### config.mk
export PLATFORM = ihp-sg13g2
export DESIGN_NAME = read_mem_controller
export DESIGN_NICKNAME = d
export VERILOG_FILES = /design/src/rtl/read_mem_pkg.sv /design/src/rtl/read_mem_controller_resp_buffer.sv /design/src/rtl/read_mem_controller.sv
export SDC_FILE = /design/constraint.sdc
export NUM_CORES = 1
export LEC_CHECK = 0
export ABC_CLOCK_PERIOD_IN_PS = 940
export BUFFER_PORTS_ARGS = -buffer_cell sg13g2_buf_2
export CAP_MARGIN = 20
export CORE_MARGIN = 20
export CORE_UTILIZATION = 43
export DETAILED_ROUTE_END_ITERATION = 10
export HOLD_SLACK_MARGIN = 0.03
export PLACE_DENSITY = 0.77
export SYNTH_ARGS = -nofsm -noshare
export SYNTH_HDL_FRONTEND = slang
export SYNTH_SLANG_ARGS = --single-unit
### constraint.sdc
create_clock -name clk -period 0.94 [get_ports clk]
set_input_delay 0.094 -clock clk [delete_from_list [all_inputs] [get_ports clk]]
set_output_delay 0.094 -clock clk [all_outputs]
set_load 0.01 [all_outputs]
### src/rtl/read_mem_pkg.sv
// Shared types and default widths for the input-memory read/write controllers.
package read_mem_pkg;

  localparam int ADD_SIZE_DEF  = 12;
  localparam int DATA_SIZE_DEF = 108;
  localparam int LAT_CNT_W     = 3;

  typedef enum logic [1:0] {
    IDLE,
    ISSUE,
    WAIT,
    RESP
  } state_t;

endpackage

### src/rtl/read_mem_controller_resp_buffer.sv
// read_resp_buffer: holds the captured read word and its valid flag until the consumer takes it.
// With READ_RANGE_CHECK_EN defined it also carries the out-of-range error flag.
module read_resp_buffer
  import read_mem_pkg::*;
#(
  parameter int DATA_SIZE = DATA_SIZE_DEF
) (
  input  logic                 clk,
  input  logic                 rst,
  input  logic                 load,
  input  logic [DATA_SIZE-1:0] load_data,
`ifdef READ_RANGE_CHECK_EN
  input  logic                 load_err,
  output logic                 out_err,
`endif
  input  logic                 data_ready,
  output logic [DATA_SIZE-1:0] data_out,
  output logic                 out_valid
);

  logic [DATA_SIZE-1:0] data_p0;
  logic                 vld_p0;
`ifdef READ_RANGE_CHECK_EN
  logic                 err_p0;
`endif

  // Capture stage: data is kept after the handshake, only valid/err clear.
  always_ff @(posedge clk or negedge rst) begin
    if (!rst) begin
      data_p0 <= '0;
      vld_p0  <= 1'b0;
`ifdef READ_RANGE_CHECK_EN
      err_p0  <= 1'b0;
`endif
    end else if (load) begin
      data_p0 <= load_data;
      vld_p0  <= 1'b1;
`ifdef READ_RANGE_CHECK_EN
      err_p0  <= load_err;
`endif
    end else if (vld_p0 && data_ready) begin
      vld_p0  <= 1'b0;
`ifdef READ_RANGE_CHECK_EN
      err_p0  <= 1'b0;
`endif
    end
  end

  assign data_out  = data_p0;
  assign out_valid = vld_p0;
`ifdef READ_RANGE_CHECK_EN
  assign out_err   = err_p0;
`endif

endmodule

### src/rtl/read_mem_controller.sv
// Read controller for the input memory: one request in flight, fixed-latency read, held response.
// Optional READ_RANGE_CHECK_EN adds out_err and answers out-of-range addresses without a memory access.
module read_mem_controller
  import read_mem_pkg::*;
#(
  parameter int ADD_SIZE     = ADD_SIZE_DEF,
  parameter int DATA_SIZE    = DATA_SIZE_DEF,
  parameter int READ_LATENCY = 1,
  parameter int MEM_DEPTH    = 4096
) (
  input  logic                 clk,
  input  logic                 rst,
  input  logic                 read_en,
  input  logic                 in_valid,
  input  logic [ADD_SIZE-1:0]  address_in,
  output logic                 out_ready,
  output logic                 read_en_out,
  output logic [ADD_SIZE-1:0]  address_out,
  input  logic [DATA_SIZE-1:0] mem_data_in,
  output logic [DATA_SIZE-1:0] dataOut,
  output logic                 out_valid,
`ifdef READ_RANGE_CHECK_EN
  output logic                 out_err,
`endif
  input  logic                 data_ready
);

  if (READ_LATENCY < 1 || READ_LATENCY > 7 || MEM_DEPTH < 1) begin : g_bad_param
    $error("read_mem_controller: READ_LATENCY must be 1..7 and MEM_DEPTH positive");
  end

  state_t               state_q, state_d;
  logic [LAT_CNT_W-1:0] cnt_q, cnt_d;
  logic [ADD_SIZE-1:0]  addr_q, addr_d;
  logic                 accept;
  logic                 load;
  logic [DATA_SIZE-1:0] load_data;
`ifdef READ_RANGE_CHECK_EN
  logic                 load_err;
  logic                 addr_bad;

  assign addr_bad = (32'(address_in) >= 32'(MEM_DEPTH));
`endif

  assign out_ready   = rst && (state_q == IDLE);
  assign read_en_out = (state_q == ISSUE);
  assign address_out = addr_q;
  assign accept      = in_valid && read_en && out_ready;

  always_ff @(posedge clk or negedge rst) begin
    if (!rst) begin
      state_q <= IDLE;
      cnt_q   <= '0;
      addr_q  <= '0;
    end else begin
      state_q <= state_d;
      cnt_q   <= cnt_d;
      addr_q  <= addr_d;
    end
  end

  always_comb begin
    state_d   = state_q;
    cnt_d     = cnt_q;
    addr_d    = addr_q;
    load      = 1'b0;
    load_data = mem_data_in;
`ifdef READ_RANGE_CHECK_EN
    load_err  = 1'b0;
`endif
    case (state_q)
      IDLE: begin
        if (accept) begin
          addr_d = address_in;
`ifdef READ_RANGE_CHECK_EN
          if (addr_bad) begin
            load      = 1'b1;
            load_data = '0;
            load_err  = 1'b1;
            state_d   = RESP;
          end else
`endif
          state_d = ISSUE;
        end
      end
      ISSUE: begin
        cnt_d   = LAT_CNT_W'(READ_LATENCY);
        state_d = WAIT;
      end
      WAIT: begin
        // The edge where the counter would hit zero is the one where memory data is valid.
        if (cnt_q <= LAT_CNT_W'(1)) begin
          cnt_d   = '0;
          load    = 1'b1;
          state_d = RESP;
        end else begin
          cnt_d = cnt_q - LAT_CNT_W'(1);
        end
      end
      RESP: begin
        if (out_valid && data_ready) state_d = IDLE;
      end
      default: state_d = IDLE;
    endcase
  end

  read_resp_buffer #(
    .DATA_SIZE (DATA_SIZE)
  ) u_resp_buffer (
    .clk        (clk),
    .rst        (rst),
    .load       (load),
    .load_data  (load_data),
`ifdef READ_RANGE_CHECK_EN
    .load_err   (load_err),
    .out_err    (out_err),
`endif
    .data_ready (data_ready),
    .data_out   (dataOut),
    .out_valid  (out_valid)
  );

endmodule
==> run metrics, run 1 <==
Clock Latency Late Sink 0.36 ns; max-fanout violation count 1; I/O pins 248; most frequent cells in the layout buf_2, dfrbpq_1, dlygate4sd3_1; HP Class in -> async; Leakage 0.499 uW; worst slew pin tran 0.218 ns; via/cell ratio 5.50; delay-heaviest family, CP buffers and inverters; antenna violations before repair 0; Starting Density 0.450; critical-path cell list nor2b_2 > nand3b_1 > buf_4 > buf_8 > buf_16 > buf_8 > mux2_1; Post-Syn Nets 413; Critical Path Slowest Stage Cell dfrbpq_2; IO Port Bufs 247; RSZ-0062 raised after global routing true; dpl hpwl 17300 um; # Taps 0; first drt pass iteration count 4; Post-DRT Antenna Nets 0; GPL Wtd Cong 0.605; worst slack, placed -0.172 ns; crit path kind reg -> reg; Worst path most repeated cell buf_8; Core ar. 0.0203 sq mm; status finished with violations; largest net degree at the start of global routing 17; worst rel slew slack 0.913; Setup TNS Final -10.84 ns; failing checks fanout limit, setup timing; Finish-stage setup viols 122; Residual DRC 0; flops & latches, synth 126; vias in the first global route 4638; CP Max Fanout 7; Syn Inst Count 288; final-report hold violation count 0; DRT iter0 DRCs 187; commonest non-fill, non-tap cell in the layout buf_2; Distinct cells, synth 19; critical path capture point type flop; CTS tree done; required time of the critical path 1.18 ns; FP Rows 37; # diodes 0; first-pass GRT wire length 38200 um; DR WL/cell 35.1 um; via count 4257; Fillers 630; final core occ 0.781; Worst path max stage delay 0.19 ns; max cap viols 0; Slew Limit Fails 0; Nets 898; die height 186 um; H-tree depth 5; share of cells above drive strength 1 0.463; mapped cell area 0.00915 sq mm; post-synthesis sequential area ratio 0.674; fmax 0.942 GHz; CP Launch Type flop; clock tree root buffer cell buf_8; Final Skew 0.00528 ns; Mean Syn Cell Area 31.8 sq um; fin crit period 1.06 ns; Overflow after GRT 0; final hold slack 0.0469 ns; area grow syn2layout 73.5%; Pwr per Cell Area 1760 mW/mm^2; WL final 27200 um; Clock transition at path regs 0.02 ns; fin crit share 1.13; Yosys warning count 1; Worst VDD drop 0.0171 V; Total GRT Usage 0.102; clock sink count 126; CTS Buf Count 49; Buf+Inv Stages, Crit Path 4; Die Area 0.0346 sq mm; Setup WS post-layout -0.121 ns; CTS max path bufs 3; width of the die 186 um; WP data arrival 1.30 ns
-- synthesized netlist by cell type --
| library cell | instances | area [sq um] |
|---|---|---|
| buf_2 | 1 | 9.07 |
| dfrbpq_1 | 126 | 6170 |
| o21ai_1 | 3 | 27.2 |
| and2_1 | 2 | 18.1 |
| nand2_1 | 1 | 7.26 |
| nand2b_1 | 2 | 18.1 |
| nand4_1 | 2 | 21.8 |
| buf_16 | 11 | 499 |
| nor3_1 | 3 | 27.2 |
| buf_4 | 2 | 29.0 |
| a21oi_1 | 2 | 18.1 |
| nor2_1 | 2 | 14.5 |
| nand3_1 | 2 | 18.1 |
| nor2b_2 | 1 | 12.7 |
| buf_8 | 1 | 23.6 |
| mux2_1 | 120 | 2180 |
| inv_1 | 2 | 10.9 |
| nor2b_1 | 4 | 36.3 |
| nand3b_1 | 1 | 12.7 |
-- worst register-to-register path, stage by stage (launching register included) --
cell and delay [ns]:
dfrbpq_2 0.19, nor2b_2 0.12, nand3b_1 0.12, buf_4 0.12, buf_8 0.09, buf_16 0.09
buf_8 0.08, mux2_1 0.14
-- area by class of cell --
cell class              count  area, sq um  share of cell area
clock buffers              50         1510              0.0952
clock inverters             2         10.9            0.000685
inverters                   2         10.9            0.000685
multi-input cells         145         2420               0.153
flip-flops and latches    126         6180               0.389
repair buffers            449         5750               0.362
-- logic make-up (layout without fill, tap and decap cells) --
kind of cell | Yosys count | count (layout) | share of synthesized area
compound gates | 5 | 5 | 0.00496
buf+inv | 17 | 503 | 0.0624
flops | 126 | 126 | 0.674
mux | 120 | 120 | 0.238
simple gates | 20 | 20 | 0.0204
-- worst paths after layout --
check / start / to / slack (ns) / cells after the start
max: state_q[1]$_DFFE_PN0P_ / u_resp_buffer.data_out[67]$_DFFE_PN0P_ / -0.12 / 7
min: rst / u_resp_buffer.data_out[98]$_DFFE_PN0P_ / 0.05 / 2
max reg2reg: state_q[1]$_DFFE_PN0P_ / u_resp_buffer.data_out[67]$_DFFE_PN0P_ / -0.12 / 7
min reg2reg: cnt_q[2]$_DFFE_PN0P_ / cnt_q[2]$_DFFE_PN0P_ / 0.30 / 2
max in group asynchronous: rst / u_resp_buffer.data_out[25]$_DFFE_PN0P_ / 0.53 / 4
min in group clk: read_en / address_out[6]$_DFFE_PN0P_ / 0.19 / 5
-- what timing repair did --
action,CTS,global route
pin swaps,4,2
hold buffers,121,0
resized for setup,25,38
hold endpoints to repair,123,0
setup buffers,20,6
endpoints found under the setup margin,112,125
-- metal layers --
layer	wire length, um	global-route usage	part of all wire
Metal4	781	0.000262	0.029
Metal2	15700	0.281	0.58
Metal5	0	0	0
Metal3	10700	0.141	0.39
-- power breakdown --
| part | internal, uW | switching (uW) |
|---|---|---|
| clock | 5050 | 2060 |
| combinational | 5790 | 3180 |
| sequential | 10900 | 1030 |
-- sequential cells by signal (all words and copies together), names as in the netlist --
register / count
u_resp_buffer.data_out: 108
cnt_q: 3
state_q: 2
address_out: 12
u_resp_buffer.out_valid: 1
-- through the flow --
step | area [sq um] | cells | power, uW
2_1_floorplan | 9160 | 288 | 16100
3_3_place_gp | 11600 | 580 | 18700
3_5_place_dp | 11600 | 582 | 18900
4_1_cts | 15500 | 775 | 27000
5_1_grt | 15900 | 774 | 29100
6_report | 15900 | 774 | 28000
No activity file was read; power rests on OpenSTA's default activity.
==> run 2, diff against run 1 <==
--- a/config.mk
+++ b/config.mk
@@ -13,6 +13,7 @@
 export DETAILED_ROUTE_END_ITERATION = 10
 export HOLD_SLACK_MARGIN = 0.03
 export PLACE_DENSITY = 0.77
+export SETUP_SLACK_MARGIN = 0.15
 export SYNTH_ARGS = -nofsm -noshare
 export SYNTH_HDL_FRONTEND = slang
 export SYNTH_SLANG_ARGS = --single-unit
==> run 2 against run 1 <==
Effect of this change: the flow still finishes with violations (fanout limit, setup timing); critical endpoint is now u_resp_buffer.data_out[98]$_DFFE_PN0P_; count of clock-buffer cells in the layout stayed put; final cell count is 0.52% higher; critical path depth stayed put; register-to-register slack worse by 0.02 ns; sequential share of layout area is 0.18 points lower; largest power group unchanged; non-clock buffer count is 4 higher; design area is 1.3% higher.
==> run metrics, run 2 (synthesis gave the netlist of run 1 again) <==
Worst path max stage delay 0.18 ns; Core ar. 0.0203 sq mm; DRT iter0 DRCs 200; worst slew pin tran 0.237 ns; worst slack, placed -0.0547 ns; Final Skew 0.00582 ns; final-report hold violation count 0; max reg flops 108; critical-path cell list nor2b_2 > nand3b_1 > buf_8 > buf_4 > buf_16 > buf_8 > mux2_1; Clock Latency Late Sink 0.36 ns; # diodes 0; Leakage 0.490 uW; wire length on Metal4 516 um; delay-heaviest family, CP buffers and inverters; largest net degree at the start of global routing 17; vias in the first global route 4547; Worst Setup SP state_q[1]$_DFFE_PN0P_; Metal2 WL 16300 um; FP Rows 37; Metal3 wire len 10500 um; H-tree depth 5; first drt pass iteration count 4; IO Port Bufs 247; share of cells above drive strength 1 0.486; I/O pins 248; area grow syn2layout 75.7%; crit path kind reg -> reg; dpl hpwl 16900 um; fin crit period 1.08 ns; max-fanout violation count 1; failing checks fanout limit, setup timing; required time of the critical path 1.18 ns; max cap viols 0; WP data arrival 1.33 ns; Post-Place Cell Area 0.0115 sq mm; final core occ 0.791; Post-DRT Antenna Nets 0; Clock transition at path regs 0.02 ns; Die Area 0.0346 sq mm; CTS Buf Count 49; Total GRT Usage 0.102; most frequent cells in the layout buf_2, dlygate4sd3_1, mux2_1; Fillers 626; clock sink count 126; Nets 902; Slew Limit Fails 0; GPL Wtd Cong 0.601; WL final 27400 um; CTS tree done; Worst path most repeated cell buf_8; Starting Density 0.450; DR WL/cell 35.2 um; CP Max Fanout 8; width of the die 186 um; fin crit share 1.15; Overflow after GRT 0; post-route cell area 0.0161 sq mm; Reg-to-Reg Start state_q[1]$_DFFE_PN0P_; Setup WS post-layout -0.145 ns; Pwr per Cell Area 1780 mW/mm^2; clock tree root buffer cell buf_8; Worst VDD drop 0.0155 V; first-pass GRT wire length 37600 um; via/cell ratio 5.43; # Taps 0; fmax 0.922 GHz; commonest non-fill, non-tap cell in the layout buf_2; Residual DRC 0; status finished with violations; via count 4227; critical path capture point type flop; Critical Path Slowest Stage Cell dfrbpq_2; Finish-stage setup viols 124; die height 186 um; CTS max path bufs 3; Buf+Inv Stages, Crit Path 4; worst rel slew slack 0.905; RSZ-0062 raised after global routing true; Setup TNS Final -9.89 ns; CP Launch Type flop; HP Class in -> async; antenna violations before repair 0
## run 2: area by class of cell
cell class              count  area (sq um)  area share
flip-flops and latches    126          6230       0.387
repair buffers            453          5900       0.367
multi-input cells         145          2420       0.151
clock buffers              50          1510      0.0940
clock inverters             2          10.9    0.000677
inverters                   2          10.9    0.000677
## run 2: worst reg2reg max path: stages (launching register included)
cell	delay, ns
dfrbpq_2	0.18
nor2b_2	0.10
nand3b_1	0.16
buf_8	0.15
buf_4	0.09
buf_16	0.08
buf_8	0.07
mux2_1	0.13
## run 2: worst paths after layout
check / endpoint / slack, ns / cells past startpoint
worst min-delay path: u_resp_buffer.data_out[19]$_DFFE_PN0P_ / 0.05 / 2
worst max register to register: u_resp_buffer.data_out[98]$_DFFE_PN0P_ / -0.14 / 7
worst min register to register: u_resp_buffer.data_out[44]$_DFFE_PN0P_ / 0.31 / 1
min in group clk: state_q[0]$_DFFE_PN0P_ / 0.07 / 4
worst max-delay path: u_resp_buffer.data_out[98]$_DFFE_PN0P_ / -0.14 / 7
max in group asynchronous: u_resp_buffer.data_out[28]$_DFFE_PN0P_ / 0.40 / 4
## run 2: what timing repair did
item                                    4_1_cts  5_1_grt
pin swaps                                     2        0
endpoints found under the setup margin      125      154
hold endpoints to repair                    122        0
hold buffers                                121        0
resized for setup                            55       42
setup buffers                                13       12
## run 2: where the power goes
part           internal, uW  switching, uW  total [uW]
Combinational          6170           3250        9420
Sequential            11000           1090       12100
Clock                  5050           2040        7090
## run 2: through the flow
step,hold WS (ns),std cells,power (uW)
2_1_floorplan,0.168,288,16100
3_3_place_gp,0.245,578,18400
3_5_place_dp,0.258,580,18600
4_1_cts,0.0536,766,27800
5_1_grt,0.0641,778,29600
6_report,0.0498,778,28600
## run 2: per-layer routing
layer / part of all wire / vias up / track usage
Metal1: - / 2112 / -
Metal4: 0.019 / 0 / 0.00340
Metal2: 0.60 / 2030 / 0.281
Metal3: 0.38 / 85 / 0.138
Metal5: 0 / - / 0
==> run 3, diff against run 2 <==
--- a/config.mk
+++ b/config.mk
@@ -14,6 +14,7 @@
 export HOLD_SLACK_MARGIN = 0.03
 export PLACE_DENSITY = 0.77
 export SETUP_SLACK_MARGIN = 0.15
+export SKIP_LAST_GASP = 1
 export SYNTH_ARGS = -nofsm -noshare
 export SYNTH_HDL_FRONTEND = slang
 export SYNTH_SLANG_ARGS = --single-unit
==> run 3 against run 2 <==
Effect of this change: via count about the same; routed wire length is essentially flat; critical path depth unchanged; sequential share of layout area hardly changed; setup slack improved by 0.0043 ns; non-clock buffer count did not move; global-route usage unchanged; clock skew barely moved; the run still ends with fanout limit, setup timing unresolved; power about the same; sequential cell count unchanged; critical endpoint unchanged.
==> run metrics, run 3 (synthesis gave the netlist of run 1 again) <==
fmax 0.926 GHz; Residual DRC 0; GPL Wtd Cong 0.601; # diodes 0; Die Area 0.0346 sq mm; area grow syn2layout 75.7%; CP Launch Type flop; required time of the critical path 1.18 ns; DRT iter0 DRCs 202; antenna violations before repair 0; critical-path cell list nor2b_2 > nand3b_1 > buf_8 > buf_4 > buf_16 > buf_8 > mux2_1; WP data arrival 1.32 ns; Post-Place Cell Area 0.0115 sq mm; share of cells above drive strength 1 0.485; Clock Latency Late Sink 0.36 ns; first drt pass iteration count 4; worst slew pin tran 0.237 ns; critical path capture point type flop; max cap viols 0; commonest non-fill, non-tap cell in the layout buf_2; Post-DRT Antenna Nets 0; WL final 27400 um; CTS max path bufs 3; Worst path max stage delay 0.18 ns; CTS Buf Count 49; largest net degree at the start of global routing 17; width of the die 186 um; HP Class in -> async; Core ar. 0.0203 sq mm; final-report hold violation count 0; dpl hpwl 16900 um; # Taps 0; Starting Density 0.450; Pwr per Cell Area 1780 mW/mm^2; wire length on Metal4 599 um; max-fanout violation count 1; DR WL/cell 35.2 um; worst slack, placed -0.0547 ns; Metal2 WL 16200 um; CTS tree done; Total GRT Usage 0.102; Setup WS post-layout -0.140 ns; most frequent cells in the layout buf_2, dlygate4sd3_1, mux2_1; Leakage 0.490 uW; H-tree depth 5; failing checks fanout limit, setup timing; vias in the first global route 4547; IO Port Bufs 247; crit path kind reg -> reg; clock sink count 126; Overflow after GRT 0; Nets 902; Worst path most repeated cell buf_8; Slew Limit Fails 0; Worst VDD drop 0.0155 V; Metal3 wire len 10500 um; clock tree root buffer cell buf_8; Final Skew 0.00603 ns; worst rel slew slack 0.905; status finished with violations; first-pass GRT wire length 37600 um; via/cell ratio 5.44; Clock transition at path regs 0.02 ns; RSZ-0062 raised after global routing true; fin crit period 1.08 ns; via count 4229; I/O pins 248; Critical Path Slowest Stage Cell dfrbpq_2; Fillers 626; post-route cell area 0.0161 sq mm; CP Max Fanout 8; max reg flops 108; die height 186 um; FP Rows 37; fin crit share 1.15; Finish-stage setup viols 124; final core occ 0.790
==> run 3: changes by cell type in the layout (fill, tap and decap cells not counted) <==
cell     previous run  this run
a21oi_1             1         2
a21oi_2             1         0
==> run 3: layout make-up <==
cell class              count  area, sq um  share of cell area
clock buffers              50         1510              0.0940
clock inverters             2         10.9            0.000677
inverters                   2         10.9            0.000677
multi-input cells         145         2420               0.150
flip-flops and latches    126         6230               0.387
repair buffers            453         5900               0.367
==> run 3: per-layer routing <==
layer   vias up  track usage  share of wire
Metal4        0      0.00340          0.022
Metal2     2025        0.281           0.59
Metal1     2111            -              -
Metal3       93        0.138           0.38
Metal5        -            0              0
==> run 3: final timing paths <==
path / to / depth (start not counted) / start / slack, ns
min reg2reg: u_resp_buffer.data_out[44]$_DFFE_PN0P_ / 1 / u_resp_buffer.data_out[44]$_DFFE_PN0P_ / 0.31
max reg2reg: u_resp_buffer.data_out[98]$_DFFE_PN0P_ / 7 / state_q[1]$_DFFE_PN0P_ / -0.14
max in group asynchronous: u_resp_buffer.data_out[28]$_DFFE_PN0P_ / 4 / rst / 0.40
max: u_resp_buffer.data_out[98]$_DFFE_PN0P_ / 7 / state_q[1]$_DFFE_PN0P_ / -0.14
min: u_resp_buffer.data_out[15]$_DFFE_PN0P_ / 2 / rst / 0.05
min in group clk: state_q[0]$_DFFE_PN0P_ / 4 / in_valid / 0.07
==> run 3: worst max-delay path: cells and delay by family, from the launching register on <==
kind	cells	cell delay, ns
buf+inv	4	0.39
flops	1	0.18
simple gates	2	0.26
mux	1	0.13
==> run 3: power breakdown <==
| part | switching (uW) | internal, uW |
|---|---|---|
| Sequential | 1090 | 11000 |
| Combinational | 3250 | 6170 |
| Clock | 2040 | 5050 |
| Total | 6380 | 22200 |
==> run 3: timing repair <==
item / 4_1_cts / 5_1_grt
endpoints found under the hold margin: 122 / 0
gates resized for setup: 55 / 41
endpoints found under the setup margin: 125 / 154
hold buffers: 121 / 0
pin swaps: 2 / 0
setup buffers: 13 / 12
==> run 3: stage by stage <==
step	hold WS [ns]	power, uW	setup TNS, ns	instances
2_1_floorplan	0.168	16100	0	288
3_3_place_gp	0.245	18400	-0.564	578
3_5_place_dp	0.258	18600	-1.14	580
4_1_cts	0.0536	27800	-2.92	766
5_1_grt	0.0641	29600	-11.28	778
6_report	0.0495	28600	-9.38	778
